$ cat src/rtl/mem_stage_ctrl_if.sv
// rtl/mem_stage_ctrl_if.sv - dcache request/response bus between memory stage and dcache
interface mem_stage_ctrl_if #(
    parameter int DATA_W = 16,
    parameter int ADDR_W = 16
);
    logic [ADDR_W-1:0]   mem_address;
    logic                mem_read;
    logic                mem_write;
    logic [DATA_W-1:0]   mem_wdata;
    logic [DATA_W/8-1:0] mem_byte_enable;
    logic [DATA_W-1:0]   mem_rdata;
    logic                dcache_resp;

    modport master (
        output mem_address, mem_read, mem_write, mem_wdata, mem_byte_enable,
        input  mem_rdata, dcache_resp
    );

    modport slave (
        input  mem_address, mem_read, mem_write, mem_wdata, mem_byte_enable,
        output mem_rdata, dcache_resp
    );
endinterface

$ cat src/rtl/mem_stage_ctrl.sv
// rtl/mem_stage_ctrl.sv - LC-3b memory-stage controller (loads/stores, byte, LDI/STI)
// Optional watchdog enabled by defining MEM_TIMEOUT_EN.
module mem_stage_ctrl #(
    parameter int DATA_W      = 16,
    parameter int ADDR_W      = 16,
    parameter int TIMEOUT_CYC = 255
) (
    input  logic              clk,
    input  logic              rst_n,
    input  logic              valid_in,
    input  logic              op_read,
    input  logic              op_write,
    input  logic              op_byte,
    input  logic              op_indirect,
    input  logic [ADDR_W-1:0] addr_in,
    input  logic [DATA_W-1:0] wdata_in,
    input  logic [2:0]        dr_in,
    mem_stage_ctrl_if.master  dc,
    output logic              mem_stall,
    output logic              valid_out,
    output logic [DATA_W-1:0] rdata_out,
    output logic [2:0]        dr_out,
    output logic              err_out
);
    localparam int NB = DATA_W / 8;
    localparam int LB = $clog2(NB);
    localparam logic [ADDR_W-1:0] WORD_MASK = ~ADDR_W'(NB - 1);

    typedef enum logic [1:0] {IDLE, PTR, ACCESS, DONE} state_t;
    state_t state, state_nx;

    logic [ADDR_W-1:0] addr_q, ptr_q, eff_addr;
    logic [DATA_W-1:0] wdata_q, rd_shift, load_data;
    logic [2:0]        dr_q;
    logic              byte_q, ind_q, write_q;
    logic [LB-1:0]     lane;
    logic              accept, in_flight, timed_out;

    assign accept    = valid_in && (op_read || op_write);
    assign in_flight = (state == PTR) || (state == ACCESS);
    assign eff_addr  = (state == ACCESS && ind_q) ? ptr_q : addr_q;
    assign lane      = eff_addr[LB-1:0];
    assign rd_shift  = dc.mem_rdata >> {lane, 3'b000};
    assign load_data = byte_q ? {{(DATA_W-8){rd_shift[7]}}, rd_shift[7:0]} : dc.mem_rdata;

`ifdef MEM_TIMEOUT_EN
    localparam int CW = $clog2(TIMEOUT_CYC + 1);
    logic [CW-1:0] tmo_cnt;

    assign timed_out = in_flight && (tmo_cnt == CW'(TIMEOUT_CYC));

    // Counter restarts on every state change, so each phase of LDI/STI gets its own budget.
    always_ff @(posedge clk or negedge rst_n) begin
        if (!rst_n) begin
            tmo_cnt <= '0;
            err_out <= 1'b0;
        end else begin
            if (state_nx != state)
                tmo_cnt <= '0;
            else if (in_flight && !dc.dcache_resp)
                tmo_cnt <= tmo_cnt + 1'b1;
            if (timed_out)
                err_out <= 1'b1;
            else if (state == DONE)
                err_out <= 1'b0;
        end
    end
`else
    assign timed_out = 1'b0;
    assign err_out   = 1'b0;
`endif

    always_ff @(posedge clk or negedge rst_n) begin
        if (!rst_n)
            state <= IDLE;
        else
            state <= state_nx;
    end

    always_comb begin
        state_nx = state;
        case (state)
            IDLE:    if (accept) state_nx = op_indirect ? PTR : ACCESS;
            PTR:     if (timed_out) state_nx = DONE;
                     else if (dc.dcache_resp) state_nx = ACCESS;
            ACCESS:  if (timed_out || dc.dcache_resp) state_nx = DONE;
            default: state_nx = IDLE;
        endcase
    end

    always_comb begin
        dc.mem_address     = '0;
        dc.mem_read        = 1'b0;
        dc.mem_write       = 1'b0;
        dc.mem_wdata       = '0;
        dc.mem_byte_enable = '0;
        mem_stall          = 1'b0;
        case (state)
            IDLE: mem_stall = accept;
            PTR: begin
                mem_stall          = 1'b1;
                dc.mem_read        = !timed_out;
                dc.mem_address     = addr_q & WORD_MASK;
                dc.mem_byte_enable = '1;
            end
            ACCESS: begin
                mem_stall          = 1'b1;
                dc.mem_read        = !write_q && !timed_out;
                dc.mem_write       = write_q && !timed_out;
                dc.mem_address     = byte_q ? eff_addr : (eff_addr & WORD_MASK);
                dc.mem_wdata       = byte_q ? {NB{wdata_q[7:0]}} : wdata_q;
                dc.mem_byte_enable = byte_q ? (NB'(1) << lane) : '1;
            end
            default: ;
        endcase
    end

    always_ff @(posedge clk or negedge rst_n) begin
        if (!rst_n) begin
            valid_out <= 1'b0;
            rdata_out <= '0;
            dr_out    <= '0;
            addr_q    <= '0;
            ptr_q     <= '0;
            wdata_q   <= '0;
            dr_q      <= '0;
            byte_q    <= 1'b0;
            ind_q     <= 1'b0;
            write_q   <= 1'b0;
        end else if (timed_out) begin
            valid_out <= 1'b1;
            rdata_out <= '0;
            dr_out    <= dr_q;
        end else begin
            case (state)
                IDLE: begin
                    if (accept) begin
                        addr_q    <= addr_in;
                        wdata_q   <= wdata_in;
                        dr_q      <= dr_in;
                        byte_q    <= op_byte;
                        ind_q     <= op_indirect;
                        write_q   <= op_write;
                        valid_out <= 1'b0;
                    end else begin
                        valid_out <= valid_in;
                        if (valid_in) begin
                            rdata_out <= wdata_in;
                            dr_out    <= dr_in;
                        end
                    end
                end
                PTR: if (dc.dcache_resp) ptr_q <= ADDR_W'(dc.mem_rdata);
                ACCESS: begin
                    if (dc.dcache_resp) begin
                        valid_out <= 1'b1;
                        dr_out    <= dr_q;
                        rdata_out <= write_q ? wdata_q : load_data;
                    end
                end
                default: valid_out <= 1'b0;
            endcase
        end
    end
endmodule

$ cat src/flat_wrapper.sv
// flat-port wrapper written by rule: the top's interface ports become plain ports
module mem_stage_ctrl_flat 
#(
    parameter int DATA_W      = 16,
    parameter int ADDR_W      = 16,
    parameter int TIMEOUT_CYC = 255
)
  (clk, rst_n, valid_in, op_read, op_write, op_byte, op_indirect, addr_in, wdata_in, dr_in, mem_stall, valid_out, rdata_out, dr_out, err_out, dc_mem_address, dc_mem_read, dc_mem_write, dc_mem_wdata, dc_mem_byte_enable, dc_mem_rdata, dc_dcache_resp);
  mem_stage_ctrl_if #(.DATA_W(DATA_W), .ADDR_W(ADDR_W)) dc_i ();
  input  logic clk;
  input  logic rst_n;
  input  logic valid_in;
  input  logic op_read;
  input  logic op_write;
  input  logic op_byte;
  input  logic op_indirect;
  input  logic [ADDR_W-1:0] addr_in;
  input  logic [DATA_W-1:0] wdata_in;
  input  logic [2:0] dr_in;
  output logic mem_stall;
  output logic valid_out;
  output logic [DATA_W-1:0] rdata_out;
  output logic [2:0] dr_out;
  output logic err_out;
  output wire logic [$bits(dc_i.mem_address)-1:0] dc_mem_address;
  output wire logic [$bits(dc_i.mem_read)-1:0] dc_mem_read;
  output wire logic [$bits(dc_i.mem_write)-1:0] dc_mem_write;
  output wire logic [$bits(dc_i.mem_wdata)-1:0] dc_mem_wdata;
  output wire logic [$bits(dc_i.mem_byte_enable)-1:0] dc_mem_byte_enable;
  input wire logic [$bits(dc_i.mem_rdata)-1:0] dc_mem_rdata;
  input wire logic [$bits(dc_i.dcache_resp)-1:0] dc_dcache_resp;
  assign dc_mem_address = dc_i.mem_address;
  assign dc_mem_read = dc_i.mem_read;
  assign dc_mem_write = dc_i.mem_write;
  assign dc_mem_wdata = dc_i.mem_wdata;
  assign dc_mem_byte_enable = dc_i.mem_byte_enable;
  assign dc_i.mem_rdata = dc_mem_rdata;
  assign dc_i.dcache_resp = dc_dcache_resp;
  mem_stage_ctrl #(.DATA_W(DATA_W), .ADDR_W(ADDR_W), .TIMEOUT_CYC(TIMEOUT_CYC)) u_core (.clk(clk), .rst_n(rst_n), .valid_in(valid_in), .op_read(op_read), .op_write(op_write), .op_byte(op_byte), .op_indirect(op_indirect), .addr_in(addr_in), .wdata_in(wdata_in), .dr_in(dr_in), .dc(dc_i), .mem_stall(mem_stall), .valid_out(valid_out), .rdata_out(rdata_out), .dr_out(dr_out), .err_out(err_out));
endmodule
$ cat config.mk
export PLATFORM = asap7
export DESIGN_NAME = mem_stage_ctrl_flat
export DESIGN_NICKNAME = d
export VERILOG_FILES = /design/src/rtl/mem_stage_ctrl_if.sv /design/src/rtl/mem_stage_ctrl.sv /design/src/flat_wrapper.sv
export SDC_FILE = /design/constraint.sdc
export NUM_CORES = 1
export LEC_CHECK = 0
export ABC_AREA = 1
export BUFFER_PORTS_ARGS = -buffer_cell BUFx4_ASAP7_75t_R
export CAP_MARGIN = 20
export CORE_AREA = 1 1 17.2 9.4
export CORNER = WC
export CTS_BUF_LIST = BUFx8_ASAP7_75t_R
export CTS_CLUSTER_SIZE = 14
export DETAILED_ROUTE_END_ITERATION = 8
export DIE_AREA = 0 0 18.2 10.4
export PLACE_DENSITY = 0.88
export SYNTH_ARGS = -nofsm -noshare
export SYNTH_HDL_FRONTEND = slang
export SYNTH_SLANG_ARGS = --single-unit
$ cat constraint.sdc
# times in ps, capacitances in fF
create_clock -name clk -period 430 [get_ports clk]
set_input_delay 86 -clock clk [delete_from_list [all_inputs] [get_ports clk]]
set_output_delay 86 -clock clk [all_outputs]
set_load 3 [all_outputs]
Yosys cells after proc, flatten, opt, wreduce, memory -nomap -nowiden
Index checks and enable logic that the tools add are counted.
Widths: inputs -> output; s select.
{ "classes": {"add_sub_neg": 0, "mul": 0, "div_mod_pow": 0, "order_cmp": 0, "n_eq_ne": 7, "n_shift": 2, "n_mux": 28, "bitwise_logic": 1, "n_reduce_logical": 12} }
{ "ops": {"columns": ["op", "n"], "rows": [
  ["$mux 16", 8],
  ["$pmux 16 s2", 2],
  ["$shr 16x4->8", 1],
  ["$mux 2", 5],
  ["$mux 3", 3],
  ["$ne 2x2->1 const B", 4],
  ["$pmux 2 s3", 1],
  ["$pmux 3 s2", 1],
  ["$reduce_and 2->1", 3],
  ["$mux 1", 4],
  ["$pmux 1 s2", 2],
  ["$pmux 2 s2", 1],
  ["$reduce_and 4->1", 1],
  ["$pmux 1 s3", 1],
  ["$reduce_and 3->1", 1],
  ["$eq 2x1->1 const B", 1],
  ["$eq 2x2->1 const B", 1],
  ["$logic_and 1x1->1", 2],
  ["$logic_not 2->1", 1],
  ["$ne 2x1->1 const B", 1],
  ["$reduce_bool 2->1", 1],
  ["$reduce_or 2->1", 1],
  ["$shl 1x1->2 const A", 1],
  ["$logic_not 1->1", 1],
  ["other kinds (2)", 2]
]} }
{ "totals": {"reg_bits": 76, "latchBits": 0, "ram_bits": 0, "rom_bits": 0, "in_bits": 59, "out_inout_bits": 58, "word_cells": 61, "n_memories": 0} }

Depth between registers and ports, before layout
Gate-level depths: netlist (run 1).
{ "logic_depth": {"ltp_word": 8, "ltp_mapped": 8, "depth_no_buf": 8} }

Least setup slack after synthesis (run 1)
OpenSTA, ideal clock, no wires.
{ "synth_path": {"kind": "register to output", "start": "reg u_core.state[1]", "end": "out mem_stall", "arrival_ps": 376.5, "required_time_ps": 344.0, "setup_slack_ps": -32.5, "stages_incl_launch_ff": 7, "path_cell_list": "DFFASRHQNx1 > AND2x2 > INVx1 > NOR2x1 > BUFx3 > BUFx3 > AO21x1"} }
{ "synth_via": {"elab_chain_cells": 3, "word_cells_on_any_way": 5} }
{ "synth_lines": {"columns": ["element", "line_no", "rtl"], "rows": [
  ["from (decl)", "mem_stage_ctrl.sv:30", "state_t state, state_nx;"],
  ["from (signal assigned)", "mem_stage_ctrl.sv:77", "state <= state_nx;"],
  ["$eq 2x2->1 / $eq 2x1->1 (equally long branches)", null, null],
  ["$reduce_or 2->1 (no source line)", null, null],
  ["$pmux 1 s2 (*)", "mem_stage_ctrl.sv:98", "case (state)"],
  ["to (decl)", "flat_wrapper.sv:20", "output logic mem_stall;"]
]} }
Mark *: on every way between the ends. The rest lies on a longest branch, timed or not.

Worst setup path after layout (run 1)
{ "layout_path": {"start": "reg u_core.state[0]", "end": "out dc_mem_address[13]"} }
{ "layout_via": {"elab_chain_cells": 4, "word_cells_on_any_way": 5} }
{ "layout_lines": {"columns": ["element", "line_no", "rtl"], "rows": [
  ["$eq 2x2->1", null, null],
  ["$logic_and 1x1->1", "mem_stage_ctrl.sv:41", "assign eff_addr = (state == ACCESS && ind_q) ? ptr_q : addr_q;"],
  ["$mux 16", "mem_stage_ctrl.sv:41", null],
  ["$pmux 16 s2 (*)", "mem_stage_ctrl.sv:98", null],
  ["to (decl)", "flat_wrapper.sv:25", "output wire logic [$bits(dc_i.mem_address)-1:0] dc_mem_address;"]
]} }
Marks and branches as above.

==> flow_metrics.tcl, run 1 <==
set metrics [dict create \
    worstSetupEndpoint "dc_mem_address[13]" \
    maxSlewViolCount 0 \
    clockBufferDepth 2 \
    period_minus_slack_ps 501.0 \
    outcome "complete, but fails checks" \
    setup_slack_ps -71.04 \
    io_pins 117 \
    chipWidth_um 18.20 \
    port_buffers 115 \
    dp_hpwl_um 1234 \
    synth_flop_cell "DFFASRHQNx1" \
    fin_nets 784 \
    crit_start "u_core.state[0]" \
    wl_m3_um 729 \
    wire_per_inst_um 2.109 \
    cts_tree "built" \
    gp_congestion 0.5741 \
    violations "negative setup slack" \
    wl_m2_um 613 \
    start_util_pct 50.33 \
    num_vias 5412 \
    area_growth_pct 36.50 \
    cts_root_buf "BUFx8" \
    holdWs_ps 32.74 \
    clk_latency_ps 76 \
    cp.arrival_ps 415 \
    overflow 0 \
    p_leak_uw 1.026 \
    htree_num_levels 3 \
    start_kind "register" \
    finalSetupViolCount 88 \
    design.core.area_um2 130.8 \
    grt_setup_unrepaired "yes" \
    synth.distinct_cells 27 \
    drt_wl_total_um 1664 \
    grt_max_degree 48 \
    maxCapViolations 0 \
    fin_crit_sh_pct 116.5 \
    yosys.area.top_type_share_pct 43.77 \
    avgViaCountPerCell 6.859 \
    async_flop_share_pct 100.0 \
    final_antenna_net_count 0 \
    tightest_slew_ps 185.7 \
    hp-start "dc_dcache_resp" \
    syn_inst 506 \
    m4_length_um 262 \
    synthTopCellsByArea "DFFASRHQNx1 (44%), NOR2x1 (14%), AO21x1 (9.2%), INVx1 (5.4%), AOI21x1 (4.8%)" \
    antenna_cells 0 \
    fillers 565 \
    fin_area_um2 89.86 \
    die_h_um 10.40 \
    placed_area_um2 81.88 \
    core.rowCount 30 \
    grt_pass1_wl_um 2571 \
    crit_required_ps 344 \
    ys_seq_area_share_pct 43.77 \
    clk_pin_slew_ps 23 \
    yosysWarnings 1 \
    cts_buffers 9 \
    crit-reg2reg-launch "u_core.state[1]" \
    cts_hold_buffers 0 \
    grt_use_total_pct 10.71 \
    clock_skew_ps 3.468 \
    fmax_mhz 1996 \
    drc 0 \
    drt_iter0_markers 112 \
    reg2reg_to "u_core.rdata_out[13]" \
    final_hold_viol_count 0 \
    path_class "register to output port" \
    first_pass_iters 4 \
    avgSynthCellArea_um2 0.1301 \
    ys_ff_latch 76 \
    dieArea_um2 189.3 \
    reg2reg_depth 8 \
    end_kind "output port" \
    relSlewSlack_pct 41.98 \
    layout-drive-gt1-share_pct 34.02 \
    path_max_fanout 8 \
    worstHoldPathType "input pin to register" \
    r2r_setup_slack_ps -27 \
    yosysTopAreaCell "DFFASRHQNx1" \
    grt_pass1_vias 4936 \
    ir_drop_uv 5850 \
    powerDensity_mw_per_mm2 14190 \
    clkSinkCount 76 \
    netlist_area_um2 65.83 \
    dp_slack_ps -28.76 \
]
==> Yosys cell counts (5+ instances only) <==
cell / number
AO22x1: 17
BUFx6f: 5
DFFASRHQNx1: 76
NOR2x1: 107
AO21x1: 69
INVx1: 82
OA21x2: 16
BUFx3: 9
AOI21x1: 27
AO32x1: 16
BUFx2: 30
NAND2x1: 5
OAI21x1: 17
AND2x2: 10
==> metal layers <==
layer  vias to the layer above  GRT usage, %  part of all wire [%]
M4                          71         4.234                    16
M3                         533         18.96                    44
M2                        2842         27.18                    37
M5                           0         2.609                   3.5
M6                           0             0                     0
M7                           -             0                     0
M1                        1966             -                     -
==> cells in the final DEF, fill, tap and decap left out, types with 7 or more instances in the layout <==
cell and n:
TIEHIx1 76, AND2x2 9, BUFx4 85, NOR2x1 95
BUFx8 10, AO32x1 15, DFFASRHQNx1 76, NOR2x2 14
BUFx3 7, OAI21x1 17, OA21x2 16, BUFx2 36
AO21x1 66, AOI21x1 27, AO22x1 17, INVx1 82
BUFx6f 41
==> metrics by stage <==
step	power [µW]	instances	util [%]	TNS, ps
2_1_floorplan	866.4	581	-	-168.4
3_3_place_gp	1018	743	62.61	-285.5
3_5_place_dp	1030	743	62.61	-498.0
4_1_cts	1252	785	67.98	-2130
5_1_grt	1314	789	68.71	-3731
6_report	1275	789	68.71	-2981
==> cells by family (layout without fill, tap and decap cells) <==
| kind of cell | Yosys count | in the layout | synth area share (%) |
|---|---|---|---|
| compound gates | 163 | 164 | 25.89 |
| simple gates | 134 | 134 | 18.58 |
| buf+inv | 131 | 278 | 11.63 |
| flops | 76 | 76 | 43.77 |
| other cells | 2 | 77 | 0.1329 |
==> worst max-delay path: stages (launching register included) <==
cell and delay, ps:
DFFASRHQNx1 116, INVx3 27, NOR2x2 35, AO21x2 65, AO32x1 61, BUFx6f 32
==> cell type report <==
type / instances / area [µm²] / share of cell area (%)
multi-input combinational: 298 / 30.20 / 33.60
sequential: 76 / 28.81 / 32.06
timing repair buffer: 175 / 19.46 / 21.66
inverter: 87 / 4.053 / 4.511
tie: 77 / 3.368 / 3.748
clock buffer: 10 / 1.750 / 1.947
tap: 60 / 1.750 / 1.947
clock inverter: 5 / 0.3499 / 0.3894
timing repair inverter: 1 / 0.1166 / 0.1298
==> where the power goes <==
part / internal (µW) / switching (µW) / total (µW)
logic: 397 / 398 / 796
registers: 287 / 67.6 / 354
clock network: 65.1 / 59.4 / 125
==> flip-flops by register name, indices dropped and copies added, names as in the netlist <==
register / count
u_core.dr_q: 3
u_core.valid_out: 1
u_core.dr_out: 3
u_core.byte_q: 1
u_core.wdata_q: 16
u_core.addr_q: 16
u_core.write_q: 1
u_core.rdata_out: 16
u_core.state: 2
u_core.ptr_q: 16
u_core.ind_q: 1
==> how the worst min path moves through the flow <==
stage | endpoint | slack (ps) | cells past startpoint
5_1_grt | u_core.state[1] | 30 | 2
4_1_cts | u_core.state[1] | 31 | 2
2_1_floorplan | u_core.addr_q[0] | 58 | 0
3_5_place_dp | u_core.rdata_out[0] | 103 | 3
6_report | u_core.state[1] | 33 | 2
3_3_place_gp | u_core.rdata_out[1] | 102 | 3
==> repair_timing <==
item	4_1_cts	5_1_grt
setup buffers	25	5
cloned	3	0
endpoints found under the setup margin	53	91
pin swaps	17	9
resized for setup	101	14
Note: power is estimated with default switching activity, not from simulation.
==> run 2, diff against run 1 <==
--- a/config.mk
+++ b/config.mk
@@ -11,10 +11,11 @@
 export CORE_AREA = 1 1 17.2 9.4
 export CORNER = WC
 export CTS_BUF_LIST = BUFx8_ASAP7_75t_R
+export CTS_CLUSTER_DIAMETER = 30
 export CTS_CLUSTER_SIZE = 14
 export DETAILED_ROUTE_END_ITERATION = 8
 export DIE_AREA = 0 0 18.2 10.4
-export PLACE_DENSITY = 0.88
+export PLACE_DENSITY_LB_ADDON = 0.08
 export SYNTH_ARGS = -nofsm -noshare
 export SYNTH_HDL_FRONTEND = slang
 export SYNTH_SLANG_ARGS = --single-unit
==> flow_metrics.tcl, run 2 (synthesis gave the netlist of run 1 again) <==
set metrics [dict create \
    cts_root_buf "BUFx8" \
    first_pass_iters 4 \
    layout-drive-gt1-share_pct 32.09 \
    antenna_cells 0 \
    setup_slack_ps -75.77 \
    start_kind "register" \
    layout_commonest_cell "NOR2x1" \
    port_buffers 115 \
    clockBufferDepth 2 \
    final_cell_mix "NOR2x1 (106), BUFx4 (90), INVx1 (82), DFFASRHQNx1 (76), TIEHIx1 (76)" \
    area_growth_pct 35.61 \
    tightest_slew_ps 144.3 \
    p_leak_uw 1.039 \
    finalSetupViolCount 49 \
    grt_setup_unrepaired "yes" \
    period_minus_slack_ps 505.8 \
    relSlewSlack_pct 54.90 \
    grt_use_total_pct 10.40 \
    cts_hold_buffers 0 \
    cts_buffers 9 \
    grt_pass1_vias 4862 \
    fillers 706 \
    crit-reg2reg-launch "u_core.state[0]" \
    clkSinkCount 76 \
    outcome "complete, but fails checks" \
    grt_pass1_wl_um 2495 \
    cts_tree "built" \
    maxSlewViolCount 0 \
    worstHoldPathType "input pin to asynchronous set/reset pin" \
    dieArea_um2 189.3 \
    maxCapViolations 0 \
    drt_wl_total_um 1637 \
    fin_nets 781 \
    path_class "register to output port" \
    start_util_pct 50.33 \
    clk_latency_ps 77 \
    holdWs_ps 26.75 \
    htree_num_levels 3 \
    fmax_mhz 1977 \
    end_kind "output port" \
    num_vias 5292 \
    powerDensity_mw_per_mm2 13950 \
    fin_crit_sh_pct 117.6 \
    gp_congestion 0.5695 \
    cp.arrival_ps 420 \
    final_hold_viol_count 0 \
    dp_hpwl_um 1203 \
    final_antenna_net_count 0 \
    die_h_um 10.40 \
    core.rowCount 30 \
    reg2reg_depth 8 \
    clk_pin_slew_ps 25 \
    r2r_setup_slack_ps -6 \
    wire_per_inst_um 2.083 \
    drt_iter0_markers 75 \
    violations "negative setup slack" \
    drc 0 \
    io_pins 117 \
    overflow 0 \
    ir_drop_uv 5429 \
    clock_skew_ps 4.874 \
    dp_slack_ps -25.09 \
    chipWidth_um 18.20 \
    fin_util_pct 68.26 \
    path_max_fanout 4 \
    reg2reg_to "u_core.rdata_out[2]" \
    design.core.area_um2 130.8 \
    crit_required_ps 344 \
    avgViaCountPerCell 6.733 \
    grt_max_degree 34 \
]
[run 2: worst max-delay path, stage by stage (launching register included)]
cell and delay [ps]:
DFFASRHQNx1 116, BUFx3 46, NAND2x2 28, BUFx3 35, NOR3x1 23, OAI21x1 29
AO21x1 37, BUFx6f 28
[run 2: worst max-delay path by stage]
stage / startpoint / to / cells after the start
2_1_floorplan: u_core.state[0] / dc_mem_address[5] / 6
3_3_place_gp: u_core.state[0] / dc_mem_byte_enable[1] / 7
3_5_place_dp: u_core.state[1] / u_core.rdata_out[2] / 8
4_1_cts: u_core.state[0] / dc_mem_address[0] / 6
5_1_grt: u_core.state[0] / dc_mem_byte_enable[1] / 7
6_report: u_core.state[0] / dc_mem_byte_enable[1] / 7
[run 2: cell type report]
type / count / area (µm²) / share of cell area (%)
clock buffers: 9 / 1.575 / 1.764
clock inverters: 6 / 0.3937 / 0.4410
inverters: 87 / 4.010 / 4.491
multi-input cells: 297 / 29.38 / 32.91
flip-flops and latches: 76 / 28.81 / 32.27
well taps: 60 / 1.750 / 1.960
tie cells: 77 / 3.368 / 3.773
repair buffers: 174 / 19.99 / 22.39
[run 2: routing by layer]
| layer | track usage (%) | up-vias | routed length, µm |
|---|---|---|---|
| M7 | 0 | - | 0 |
| M6 | 0 | 0 | 0 |
| M5 | 3.175 | 0 | 70 |
| M4 | 3.588 | 87 | 208 |
| M3 | 17.43 | 399 | 699 |
| M2 | 27.46 | 2848 | 658 |
| M1 | - | 1958 | - |
[run 2: repair_timing]
action                                  in CTS  in global routing
cloned                                       2                  4
gates resized for setup                     71                 28
endpoints found under the setup margin      53                 89
setup buffers                               13                  8
pin swaps                                    5                 16
[run 2: per-stage QoR]
| step | power, µW | std cells | TNS [ps] | cell area (µm²) |
|---|---|---|---|---|
| 2_1_floorplan | 866.4 | 581 | -168.4 | 69.53 |
| 3_3_place_gp | 1026 | 744 | -187.4 | 81.98 |
| 3_5_place_dp | 1031 | 744 | -347.4 | 81.98 |
| 4_1_cts | 1215 | 774 | -2313 | 87.17 |
| 5_1_grt | 1289 | 786 | -3039 | 89.27 |
| 6_report | 1245 | 786 | -2401 | 89.27 |
[run 2: report_power, final]
group	total [µW]	switching, µW	internal (µW)	leakage, µW
logic	777	385	392	0.822
clock network	119	59.6	59.3	0.0350
registers	349	62.5	286	0.182
==> run 3, diff against run 2 <==
--- a/config.mk
+++ b/config.mk
@@ -15,7 +15,7 @@
 export CTS_CLUSTER_SIZE = 14
 export DETAILED_ROUTE_END_ITERATION = 8
 export DIE_AREA = 0 0 18.2 10.4
-export PLACE_DENSITY_LB_ADDON = 0.08
+export PLACE_DENSITY = 0.76
 export SYNTH_ARGS = -nofsm -noshare
 export SYNTH_HDL_FRONTEND = slang
 export SYNTH_SLANG_ARGS = --single-unit
==> flow_metrics.tcl, run 3 (synthesis gave the netlist of run 1 again) <==
set metrics [dict create \
    maxSlewViolCount 0 \
    ir_drop_uv 5172 \
    port_buffers 115 \
    gp_congestion 0.5789 \
    crit_required_ps 344 \
    cts_root_buf "BUFx8" \
    period_minus_slack_ps 502.1 \
    grt_pass1_wl_um 2525 \
    grt_pass1_vias 4911 \
    p_leak_uw 0.9798 \
    grt_max_degree 43 \
    clk_latency_ps 76 \
    first_pass_iters 3 \
    final_hold_viol_count 0 \
    cp.arrival_ps 416 \
    grt_setup_unrepaired "yes" \
    io_pins 117 \
    finalSetupViolCount 49 \
    clk_pin_slew_ps 25 \
    setup-tns-final_ps -2063 \
    path_class "register to output port" \
    dp_hpwl_um 1202 \
    drc 0 \
    worstHoldPathType "input pin to asynchronous set/reset pin" \
    clkSinkCount 76 \
    holdWs_ps 29.92 \
    max_stage_delay_ps 115 \
    start_util_pct 50.33 \
    cp_slowest_cell "DFFASRHQNx1" \
    fin_area_um2 88.31 \
    layout_commonest_cell "NOR2x1" \
    layout-drive-gt1-share_pct 32.54 \
    wire_per_inst_um 2.081 \
    clockBufferDepth 2 \
    area_growth_pct 34.15 \
    tightest_slew_ps 175.1 \
    chipWidth_um 18.20 \
    powerDensity_mw_per_mm2 14260 \
    cts_buffers 9 \
    crit_chain "BUFx3 -> NOR2x2 -> BUFx3 -> OA21x2 -> OA21x2 -> BUFx4" \
    antenna_cells 0 \
    cts_hold_buffers 0 \
    end_kind "output port" \
    dieArea_um2 189.3 \
    drt_wl_total_um 1615 \
    cts_tree "built" \
    setup_slack_ps -72.09 \
    fmax_mhz 1992 \
    design.core.area_um2 130.8 \
    fin_crit_sh_pct 116.8 \
    htree_num_levels 3 \
    avgViaCountPerCell 6.849 \
    outcome "complete, but fails checks" \
    violations "negative setup slack" \
    overflow 0 \
    maxCapViolations 0 \
    final_cell_mix "NOR2x1 (98), BUFx4 (83), INVx1 (81), DFFASRHQNx1 (76), TIEHIx1 (76)" \
    num_vias 5315 \
    path_max_fanout 7 \
    die_h_um 10.40 \
    fin_nets 771 \
    core.rowCount 30 \
    final_antenna_net_count 0 \
    placed_area_um2 81.27 \
    start_kind "register" \
    reg2reg_depth 12 \
    grt_use_total_pct 10.48 \
    drt_iter0_markers 146 \
    clock_skew_ps 4.475 \
    relSlewSlack_pct 45.27 \
]
==> run 3: through the flow <==
stage | setup slack (ps) | power, µW | utilization (%) | instances
after floorplan | -14.79 | 866.4 | - | 581
after global placement | -20.68 | 1012 | 62.14 | 737
after detailed placement | -27.10 | 1023 | 62.14 | 737
after CTS | -70.34 | 1247 | 67.09 | 774
after global routing | -82.36 | 1304 | 67.53 | 776
final | -72.09 | 1260 | 67.53 | 776
==> run 3: worst max-delay path, delay by kind of cell, from the launching register on <==
kind / cells / cell delay [ps]
and+or+nand+nor: 1 / 34
DFF: 1 / 115
AOI/OAI and AO/OA: 2 / 64
buffers and inverters: 3 / 127
==> run 3: timing repair <==
action,CTS,global route
endpoints found under the setup margin,56,57
pin swaps,14,35
setup buffers,18,3
cloned,4,0
gates resized for setup,91,18
==> run 3: final timing paths <==
check,slack [ps],endpoint,from
max,-72,dc_mem_wdata[12],u_core.state[1]
min in group clk,34,u_core.state[1],dc_dcache_resp
min,30,u_core.wdata_q[10],rst_n
min reg2reg,103,u_core.rdata_out[8],u_core.rdata_out[8]
max in group asynchronous,258,u_core.addr_q[13],rst_n
max reg2reg,-10,u_core.rdata_out[12],u_core.state[0]
==> run 3: metal layers <==
layer	vias up	routed length [µm]	GRT usage, %	share of wire [%]
M4	76	270	4.631	17
M5	0	63	2.609	3.9
M7	-	0	0	0
M3	457	670	17.40	41
M2	2842	612	27.46	38
M6	0	0	0	0
M1	1940	-	-	-
==> run 3: final cells by class <==
type	instances	area, µm²
Fill cell	667	42.47
Multi-Input combinational cell	298	29.96
Clock inverter	4	0.2916
Timing Repair Buffer	163	18.20
Clock buffer	11	1.925
Sequential cell	76	28.81
Inverter	87	4.010
Tap cell	60	1.750
Tie cell	77	3.368
==> run 3: report_power, final <==
part / switching (µW) / internal (µW) / leakage (µW)
combinational: 391 / 388 / 0.757
sequential: 63.4 / 287 / 0.182
clock: 58.8 / 70.7 / 0.0405
total: 513 / 745 / 0.980
